--- config.mk ---
export PLATFORM = asap7
export DESIGN_NAME = noc_rr_arbiter3
export DESIGN_NICKNAME = d
export VERILOG_FILES = /design/src/rtl/noc_rr_arbiter3.sv
export SDC_FILE = /design/constraint.sdc
export NUM_CORES = 1
export LEC_CHECK = 0
export BUFFER_PORTS_ARGS = -buffer_cell BUFx2_ASAP7_75t_R
export CELL_PAD_IN_SITES_DETAIL_PLACEMENT = 0
export CELL_PAD_IN_SITES_GLOBAL_PLACEMENT = 2
export CORE_ASPECT_RATIO = 1.75
export CORE_MARGIN = 2
export CORE_UTILIZATION = 35
export CORNER = WC
export CTS_CLUSTER_DIAMETER = 40
export DETAILED_ROUTE_END_ITERATION = 7
export PLACE_DENSITY = 0.9
export SLEW_MARGIN = 20
export SYNTH_ARGS = -nofsm -noshare
export SYNTH_HDL_FRONTEND = slang
export SYNTH_SLANG_ARGS = --single-unit
--- constraint.sdc ---
# times in ps, capacitances in fF
create_clock -name clk -period 470 [get_ports clk]
set_input_delay 23.5 -clock clk [delete_from_list [all_inputs] [get_ports clk]]
set_output_delay 23.5 -clock clk [all_outputs]
set_load 10 [all_outputs]
--- src/rtl/noc_rr_arbiter3.sv ---
// -----------------------------------------------------------------------------
// noc_rr_arbiter3
//   Three-input round-robin packet arbiter for one router output port. It
//   drives the select of the downstream registered 3:1 output mux. A grant
//   covers a whole packet: the winning input keeps the output from its first
//   flit until its tail flit transfers. A hold watchdog force-releases a grant
//   that has been locked for MAX_HOLD cycles without a tail transfer.
//
// Ports
//   clk           : system clock, all state on rising edge
//   reset         : synchronous, active-high reset
//   req[2:0]      : input i has a flit available
//   tail[2:0]     : flit presented by input i is its packet's last (needs req[i])
//   out_ready     : downstream accepts a flit this cycle
//   select[1:0]   : mux select, 00/01/10 = input 1/2/3, 11 = no grant
//   grant[2:0]    : registered one-hot grant, 000 when idle
//   pop[2:0]      : combinational dequeue strobe = grant & req & out_ready
//   release_abort : one-cycle pulse following a watchdog forced release
// -----------------------------------------------------------------------------
module noc_rr_arbiter3 #(
  parameter int MAX_HOLD = 16,
  parameter int CNT_W    = 8
) (
  input  logic       clk,
  input  logic       reset,
  input  logic [2:0] req,
  input  logic [2:0] tail,
  input  logic       out_ready,
  output logic [1:0] select,
  output logic [2:0] grant,
  output logic [2:0] pop,
  output logic       release_abort
);

  typedef enum logic {
    S_IDLE   = 1'b0,
    S_LOCKED = 1'b1
  } state_t;

  localparam logic [CNT_W-1:0] LIMIT = CNT_W'(MAX_HOLD - 1);

  state_t           r_state;
  logic [2:0]       r_grant;
  logic [1:0]       r_select;
  logic [1:0]       r_last;
  logic [CNT_W-1:0] r_cnt;
  logic             r_abort;

  logic [1:0]       w_pick;
  logic [2:0]       w_pick_oh;
  logic             w_tail_xfer;

  // Round-robin pick: scan circularly starting after the last winner.
  // Returns the winning index, or 2'b11 when nobody requests.
  function automatic logic [1:0] rr_pick(input logic [2:0] r, input logic [1:0] last);
    logic [1:0] c0, c1, c2;
    c0 = (last == 2'd2) ? 2'd0 : last + 2'd1;
    c1 = (c0 == 2'd2) ? 2'd0 : c0 + 2'd1;
    c2 = (c1 == 2'd2) ? 2'd0 : c1 + 2'd1;
    if (r[c0])      rr_pick = c0;
    else if (r[c1]) rr_pick = c1;
    else if (r[c2]) rr_pick = c2;
    else            rr_pick = 2'b11;
  endfunction

  assign w_pick    = rr_pick(req, r_last);
  assign w_pick_oh = (w_pick == 2'b11) ? 3'b000 : 3'(3'b001 << w_pick);

  // Pop is suppressed during a reset cycle so a dropped grant never dequeues.
  assign pop         = r_grant & req & {3{out_ready}} & {3{~reset}};
  assign w_tail_xfer = |(pop & tail);

  always_ff @(posedge clk) begin
    if (reset) begin
      r_state  <= S_IDLE;
      r_grant  <= 3'b000;
      r_select <= 2'b11;
      r_last   <= 2'd2;
      r_cnt    <= '0;
      r_abort  <= 1'b0;
    end else begin
      case (r_state)
        S_IDLE: begin
          r_abort <= 1'b0;
          r_cnt   <= '0;
          if (w_pick != 2'b11) begin
            r_state  <= S_LOCKED;
            r_grant  <= w_pick_oh;
            r_select <= w_pick;
          end
        end
        S_LOCKED: begin
          if (w_tail_xfer) begin
            // Normal release wins even when the counter is at its limit.
            r_state  <= S_IDLE;
            r_last   <= r_select;
            r_grant  <= 3'b000;
            r_select <= 2'b11;
            r_abort  <= 1'b0;
          end else if (r_cnt == LIMIT) begin
            r_state  <= S_IDLE;
            r_last   <= r_select;
            r_grant  <= 3'b000;
            r_select <= 2'b11;
            r_abort  <= 1'b1;
          end else begin
            r_abort <= 1'b0;
            if (r_cnt != '1) r_cnt <= r_cnt + 1'b1;
          end
        end
        default: begin
          r_state  <= S_IDLE;
          r_grant  <= 3'b000;
          r_select <= 2'b11;
          r_abort  <= 1'b0;
        end
      endcase
    end
  end

  assign grant         = r_grant;
  assign select        = r_select;
  assign release_abort = r_abort;

endmodule
# == Word level (Yosys, flattened, before mapping) ==
# Cells that the tools add are included.
# totals
register_bits,17
in_bits,9
output_inout_bits,9
elab_cells,71
# classes
add_sub_neg,4
order_cmp,3
n_eq_ne,12
shifts,1
mux,34
bitwise_logic,6
reduce_logical,5
# op_table
cell,count
$mux W8,3
$mux W2,11
$pmux W8 S2,1
$and A3 B3 Y3,4
$mux W3,4
$lt A2 B3 Y1 const B,3
$add A8 B1 Y8 const B,1
$eq A2 B2 Y1 const B,4
$eq A8 B4 Y1 const B,1
$mux W1,8
$ne A2 B2 Y1 const B,4
$ne A8 B8 Y1 const B,1
$add A2 B1 Y2 const B,3
$bmux W1 S2,3
$pmux W3 S2,1
$pmux W1 S2,2
$pmux W2 S2,1
$reduce_and A2 Y1,2
$ne A3 B1 Y1 const B,1
$reduce_and A3 Y1,1
$reduce_or A3 Y1,1
$shl A1 B2 Y3 const A,1
$ne A2 B1 Y1 const B,1
$not A1 Y1,2
$reduce_bool A2 Y1,1

# == Longest topological paths before layout ==
# Gate-level depths: netlist of run 1.
# depth
depth_word,15
depth_mapped,7
depth_no_buf,5

# == Least setup slack after synthesis of run 1 ==
# No wires, ideal clock.
# synth_timing
kind,flip-flop to flip-flop
startpoint,"reg r_grant[1], in the netlist grant[1]"
endpoint,"reg r_grant[1], in the netlist grant[1]"
setup_time_ps,29.4
arrival_time_ps,418.6
required_time_ps,440.6
slack_ps,22.0
stages_incl_launch_ff,7
n_path_buf,1
synth_period_minus_slack_ps,448.0
cell_sequence,DFFHQNx1 INVx1 AND5x1 OR4x2 BUFx6f OR4x2 NAND2x2
# synth_between
elab_chain_cells,7
elab_cells_between_ends,9
cone_classes,eq/ne (1); mux (2); bitwise (4); reduce/logical (2)
# synth_lines
element,line_no,source
"start, declared",43,logic [2:0] r_grant;
"start signal, assigned",88,r_grant <= w_pick_oh;
$and A3 B3 Y3 (*) (3 in series),70,assign pop = r_grant & req & {3{out_ready}} & {3{~reset}};
$and A3 B3 Y3 (*),71,assign w_tail_xfer = |(pop & tail);
$reduce_or A3 Y1 (*),71,
$mux W3 or $ne A3 B1 Y1 (tied branches),n/a,
$pmux W3 S2 or $reduce_and A2 Y1 (tied branches),n/a,
# Every way passes the cells marked *; elsewhere a longest branch is shown, timed or not.
# A chain may end at the register's enable or synchronous reset.

# == Worst setup path after layout of run 1 ==
# layout_timing
startpoint,reg r_cnt[6]
endpoint,"reg r_grant[1], in the netlist grant[1]"
# layout_between
elab_chain_cells,3
# layout_lines
element,line_no,source
"start, declared",46,logic [CNT_W-1:0] r_cnt;
"start signal, assigned",108,if (r_cnt != '1) r_cnt <= r_cnt + 1'b1;
$eq A8 B4 Y1,100,end else if (r_cnt == LIMIT) begin
$ne A3 B1 Y1 (no source line),n/a,
$reduce_and A2 Y1 (no source line),n/a,
# Every way passes these cells.

==> impl_results.md, run 1 <==
* Largest net degree at the start of global routing at 14
* Via density at 5.61
* Drt wl/cell at 1.46 um
* Routed vias at 1172
* Core ar. at 40.7 um^2
* Pre-Repair DR Iteration Count at 2
* Worst vdd rail ir drop at 1.36 mV
* Final Cell Area at 18.2 um^2
* Starting Density at 0.371
* Async SR Flop Fraction at 0
* DR iter-0 viols at 24
* Post-cts sizing count at 0
* Syn. warnings at 1
* Die span in y at 12.7 um
* CP Launch Point: r_cnt[6]
* Min-delay worst type: input pin to register
* Final cycle utilization of the critical path at 0.908
* H-tree depth reported by CTS at 1
* Post-layout nets at 157
* Yosys reg bits at 17
* Synth area leaders: DFFHQNx1 (33%), INVx1 (6.7%), OR3x1 (6.4%)
* Most frequent cell after synthesis: INVx1
* Crit path time final at 427 ps
* Synth cell types at 30
* XOR/XNOR share of the synthesized area at 0.0116
* Hold_buf cts at 0
* Setup Viol. Count Final at 0
* CTS Sinks at 17
* Yosys top cell area share at 0.328
* Arr. time, crit path at 472 ps
* Root buf cell: BUFx2
* Fmax at 2.34 GHz
* Simple-Gate Fraction of Synth Area at 0.402
* Routed WL at 306 um
* Largest family of logic cells by synthesized area: simple AND/OR/NAND/NOR gates
* Fin Clk Skew at 7.64 ps
* Maximum fanout along the worst path at 12
* Relative slew slack at 0.741
* Worst skew pair latency at 67 ps
* GRT Residual Overflow at 0
* Placed cell area at 17.9 um^2
* Post-detailed-route count of antenna-violating nets at 0
* Pwr Density at 3700 nW/um^2
* Die area at 114 um^2
* Row cnt at 31
* Syn_nets at 136
* M2 Wirelength at 90 um
* Register area at 4.96 um^2
* Worst-Margin Slew at 83.0 ps
* Post-synth top cells: INVx1 (23), DFFHQNx1 (17), OR3x1 (11)
* GPL Wtd Cong at 0.522
* Worst R2R Start: r_cnt[6]
* Slew Limit Fails at 0
* Syn Std Cell Area at 15.1 um^2
* Mapped Cells at 127
* Synthesized-area fraction occupied by adder cells at 0
* CTS Buf Count at 3
* Share of cells above drive strength 1 at 0.286
* Global-route wire length before repair at 503 um
* Fin util at 0.446
* Wire length on M4 at 15 um
* Clock transition at the registers of the reported paths at 49 ps
* Die W at 8.97 um
* Crit end category: register
* Top FF cell, synth: DFFHQNx1
* Synthesis-to-finish area growth at 20.2%
* Final Hold Viols at 0
* HP Start: reset
* Register area share after synthesis at 0.328
* Filler Cell Count at 229
* Multi-input logic area at 8.49 um^2
* Max Root-Sink Buffers at 2
* GRT Total Usage at 0.0340
* Port Buffer Count at 17
* Pleak at 210 nW
* Outcome: finished, final reports clean
* Avg Cell Area, Syn at 0.119 um^2
* Number of remaining DRC errors at 0
* MaxCap Viol Count at 0
* RSZ-0062 raised after global routing: false
* # IOs at 18
* WL M3 at 183 um
* Vias in the first global route at 1151
* Startpoint types: register
* CP Class: register to register
* Setup_tns at 0 ps
* Req. time, crit path at 515 ps
* ANT cells at 0
* Final HPWL DP at 258 um
* Post-CTS Setup Inserts at 0
* Post-synthesis compound-gate area fraction at 0.149
* CTS tree: built
* Reg-to-reg slack, setup at 43 ps
* Cell taking the most area after synthesis: DFFHQNx1
[cell usage in the layout (no fill, tap or decap), drive strengths merged, types with 4 or more instances in the layout]
cell    netlist  final
BUF           6     26
INV          23     23
DFFHQN       17     17
OR3          11     11
AO21          9      9
AND3          9      9
NAND2         8      8
OR4           8      8
AND5          6      6
NOR2          5      5
OAI21         5      5
OR5           4      4
[report_power, final]
part           total [W]  leakage, nW  internal (W)  switching, W
Combinational  0.0000142          160    0.00000484    0.00000924
Sequential     0.0000357         46.5     0.0000349   0.000000771
Clock          0.0000173         3.77    0.00000674     0.0000105
[logic make-up after synthesis]
group / after synthesis
simple gates: 59
buf+inv: 29
compound gates: 21
flops: 17
xor+xnor: 1
[final cells by class]
class,instances,area share
Timing Repair Buffer,22,0.0884
Clock buffer,4,0.0161
Sequential cell,17,0.273
Inverter,23,0.0554
Tap cell,62,0.0996
Multi-Input combinational cell,81,0.467
[sequential cells by signal (all words and copies together) (netlist names)]
register / flops
grant: 3
release_abort: 1
r_state: 1
r_last: 2
r_cnt: 8
select: 2
[critical path, cell delays in order (launching register included)]
cell and delay [ps]:
DFFHQNx1 112, NAND3x1 50, NOR3x1 36, OR4x2 103
OR4x2 84, NAND2x2 18
[through the flow]
step / total power [W] / cells / hold slack, ps / setup WS (ps)
final: 0.0000673 / 209 / 16.7 / 43.5
after global routing: 0.0000694 / 209 / 17.2 / 30.3
after CTS: 0.0000675 / 209 / 16.5 / 45.5
after detailed placement: 0.0000515 / 205 / 97.8 / 53.4
after global placement: 0.0000515 / 205 / 95.6 / 59.6
after floorplan: 0.0000482 / 127 / 57.9 / 22.0
[worst paths after layout]
kind                                 end  cells after the start
worst max-delay path            grant[1]                      5
worst min-delay path            grant[2]                      3
worst max register to register  grant[1]                      5
worst min register to register  r_cnt[5]                      1
[per-layer routing]
metal / vias up / share of wire / track usage
M5: 0 / 0.056 / 0.0165
M4: 17 / 0.049 / 0.0128
M7: - / 0 / 0
M2: 621 / 0.29 / 0.0521
M1: 488 / - / -
M6: 0 / 0 / 0
M3: 46 / 0.60 / 0.0809
No activity file was read; power rests on OpenSTA's default activity.
==> inputs of run 2 (changes only) <==
CELL_PAD_IN_SITES_GLOBAL_PLACEMENT = 1   (was 2)
CORE_MARGIN = unset   (was 2)
CORE_UTILIZATION = 43   (was 35)
MAX_ROUTING_LAYER = M5   (was unset)
==> run 2 against run 1 <==
  * Die area down 44%
  * Clock power up 33%
  * Power up 8.5%
  * Via count up 2.4%
  * Design area down 0.64%
  * Largest power group unchanged
  * Highest routed layer unchanged
  * Largest cell class unchanged
  * First-iteration DRC count down 46%
  * Setup slack better by 3.2 ps
  * Critical path depth unchanged
  * Fmax up 0.77%
  * Cell count down 3.3%
  * Flip-flop and latch count unchanged
==> impl_results.md, run 2 (synthesis gave the netlist of run 1 again) <==
* Outcome: finished, final reports clean (unchanged)
* Synthesis-to-finish area growth at 19.4% (was 20.2%)
* Worst vdd rail ir drop at 1.43 mV (was 1.36 mV)
* MaxCap Viol Count at 0 (unchanged)
* CP Cell Sequence: NAND3x1 > NOR3x1 > OR4x2 > OR4x2 > NAND2x2 (unchanged)
* Vias in the first global route at 1208 (was 1151)
* Slowest cell on crit path: DFFHQNx1 (unchanged)
* Crit path top cell by count: OR4x2 (unchanged)
* Starting Density at 0.451 (was 0.371)
* DR iter-0 viols at 13 (was 24)
* Core ar. at 33.5 um^2 (was 40.7 um^2)
* Post-detailed-route count of antenna-violating nets at 0 (unchanged)
* H-tree depth reported by CTS at 1 (unchanged)
* Most common cell after layout, fill and taps aside: BUFx2 (unchanged)
* Number of remaining DRC errors at 0 (unchanged)
* Clock transition at the registers of the reported paths at 50 ps (was 49 ps)
* Switching part of the total at 0.286 (was 0.305)
* Post-placement cell count at 198 (was 205)
* Share of cells above drive strength 1 at 0.281 (was 0.286)
* Port Buffer Count at 17 (unchanged)
* Arr. time, crit path at 471 ps (was 472 ps)
* Final Hold Viols at 0 (unchanged)
* GRT Total Usage at 0.0740 (was 0.0340)
* Setup_tns at 0 ps (unchanged)
* Slew Limit Fails at 0 (unchanged)
* Post-layout nets at 156 (was 157)
* Die W at 6.48 um (was 8.97 um)
* Setup Viol. Count Final at 0 (unchanged)
* Row cnt at 28 (was 31)
* Maximum fanout along the worst path at 12 (unchanged)
* CTS tree: built (unchanged)
* CP Class: register to register (unchanged)
* Final Non-Filler Cells at 202 (was 209)
* Drt wl/cell at 1.42 um (was 1.46 um)
* Die span in y at 9.84 um (was 12.7 um)
* Post-CTS Setup Inserts at 0 (unchanged)
* Most frequent cells in the layout: BUFx2 (24), INVx1 (23), DFFHQNx1 (17) (was BUFx2 (26), INVx1 (23), DFFHQNx1 (17))
* Pre-Repair DR Iteration Count at 2 (unchanged)
* Pwr Density at 4050 nW/um^2 (was 3700 nW/um^2)
* Fin Clk Skew at 6.71 ps (was 7.64 ps)
* Post-cts sizing count at 0 (unchanged)
* Startpoint types: register (unchanged)
* GPL Wtd Cong at 0.577 (was 0.522)
* Global-route wire length before repair at 473 um (was 503 um)
* M2 Wirelength at 85 um (was 90 um)
* Hold slack at 17.1 ps (was 16.7 ps)
* Comb pwr share at 0.195 (was 0.212)
* Sequential share of power at 0.490 (was 0.531)
* Hold_buf cts at 0 (unchanged)
* Crit end category: register (unchanged)
* P_int at 0.0000519 W (was 0.0000465 W)
* Filler Cell Count at 212 (was 229)
* Die area at 63.8 um^2 (was 114 um^2)
* # IOs at 18 (unchanged)
* Crit path time final at 423 ps (was 427 ps)
* Pleak at 212 nW (was 210 nW)
* WL M3 at 171 um (was 183 um)
* Total power at 0.0000730 W (was 0.0000673 W)
* Fmax at 2.36 GHz (was 2.34 GHz)
* RSZ-0062 raised after global routing: false (unchanged)
* Final cycle utilization of the critical path at 0.901 (was 0.908)
* Via density at 5.94 (was 5.61)
* CTS Sinks at 17 (unchanged)
* Worst skew pair latency at 67 ps (about the same)
* Largest net degree at the start of global routing at 14 (unchanged)
* Max stage delay on crit path at 113 ps (was 112 ps)
* Net Sw Power at 0.0000209 W (was 0.0000205 W)
* Clock share of power at 0.315 (was 0.257)
* Max Root-Sink Buffers at 2 (unchanged)
* Largest reg by FF count: r_cnt (unchanged)
* GRT Residual Overflow at 0 (unchanged)
* Req. time, crit path at 517 ps (was 515 ps)
* Final HPWL DP at 235 um (was 258 um)
* Wire length on M4 at 15 um (unchanged)
* Min-delay worst type: input pin to register (unchanged)
* Relative slew slack at 0.720 (was 0.741)
* Routed WL at 286 um (was 306 um)
* Routed vias at 1200 (was 1172)
* Root buf cell: BUFx2 (unchanged)
* Worst-Margin Slew at 89.5 ps (was 83.0 ps)
* ANT cells at 0 (unchanged)
* Number of flip-flops in the largest register at 8 (unchanged)
* CTS Buf Count at 3 (unchanged)
==> run 2: cell types whose count changed in the layout (fill, tap and decap cells not counted) <==
cell    previous run  this run
BUFx2             26        24
BUFx10             0         1
==> run 2: path summary, 6_finish.rpt <==
| kind | start | to | slack (ps) | cells after the start |
|---|---|---|---|---|
| setup / recovery | r_cnt[6] | grant[1] | 47 | 5 |
| hold / removal | reset | grant[2] | 17 | 3 |
| hold reg to reg | r_cnt[5] | r_cnt[5] | 104 | 1 |
| setup reg to reg | r_cnt[6] | grant[1] | 47 | 5 |
==> run 2: final cells by class <==
cell class              count  area [um^2]  area share
clock buffers               4        0.423      0.0234
inverters                  23         1.01      0.0558
multi-input cells          81         8.49       0.470
flip-flops and latches     17         4.96       0.275
well taps                  56         1.63      0.0905
repair buffers             21         1.53      0.0849
==> run 2: power by group through the flow <==
stage / logic (W) / clock network, W / registers (W)
6_report: 0.0000142 / 0.0000230 / 0.0000357
5_1_grt: 0.0000148 / 0.0000243 / 0.0000358
3_3_place_gp: 0.0000141 / 0 / 0.0000372
4_1_cts: 0.0000142 / 0.0000230 / 0.0000358
3_5_place_dp: 0.0000142 / 0 / 0.0000372
2_1_floorplan: 0.0000110 / 0 / 0.0000373
==> run 2: routing by layer <==
layer / share of wire / GRT usage / up-vias
M1: - / - / 486
M2: 0.30 / 0.0900 / 637
M3: 0.60 / 0.143 / 59
M4: 0.052 / 0.0126 / 18
M5: 0.045 / 0.0244 / 0
M6: 0 / - / 0
M7: 0 / - / -
==> run 2: critical path: cells and delay by family, from the launching register on <==
| kind | cells | cell delay (ps) |
|---|---|---|
| AND/OR/NAND/NOR | 5 | 290 |
| flip-flops | 1 | 113 |
==> run 2: metrics by stage <==
| step | util | cell area (um^2) | setup slack [ps] |
|---|---|---|---|
| 2_1_floorplan | - | 15.1 | 22.0 |
| 5_1_grt | 0.539 | 18.0 | 36.3 |
| 3_5_place_dp | 0.526 | 17.6 | 53.5 |
| 3_3_place_gp | 0.526 | 17.6 | 60.0 |
| 4_1_cts | 0.539 | 18.0 | 47.5 |
| 6_report | 0.539 | 18.0 | 46.7 |
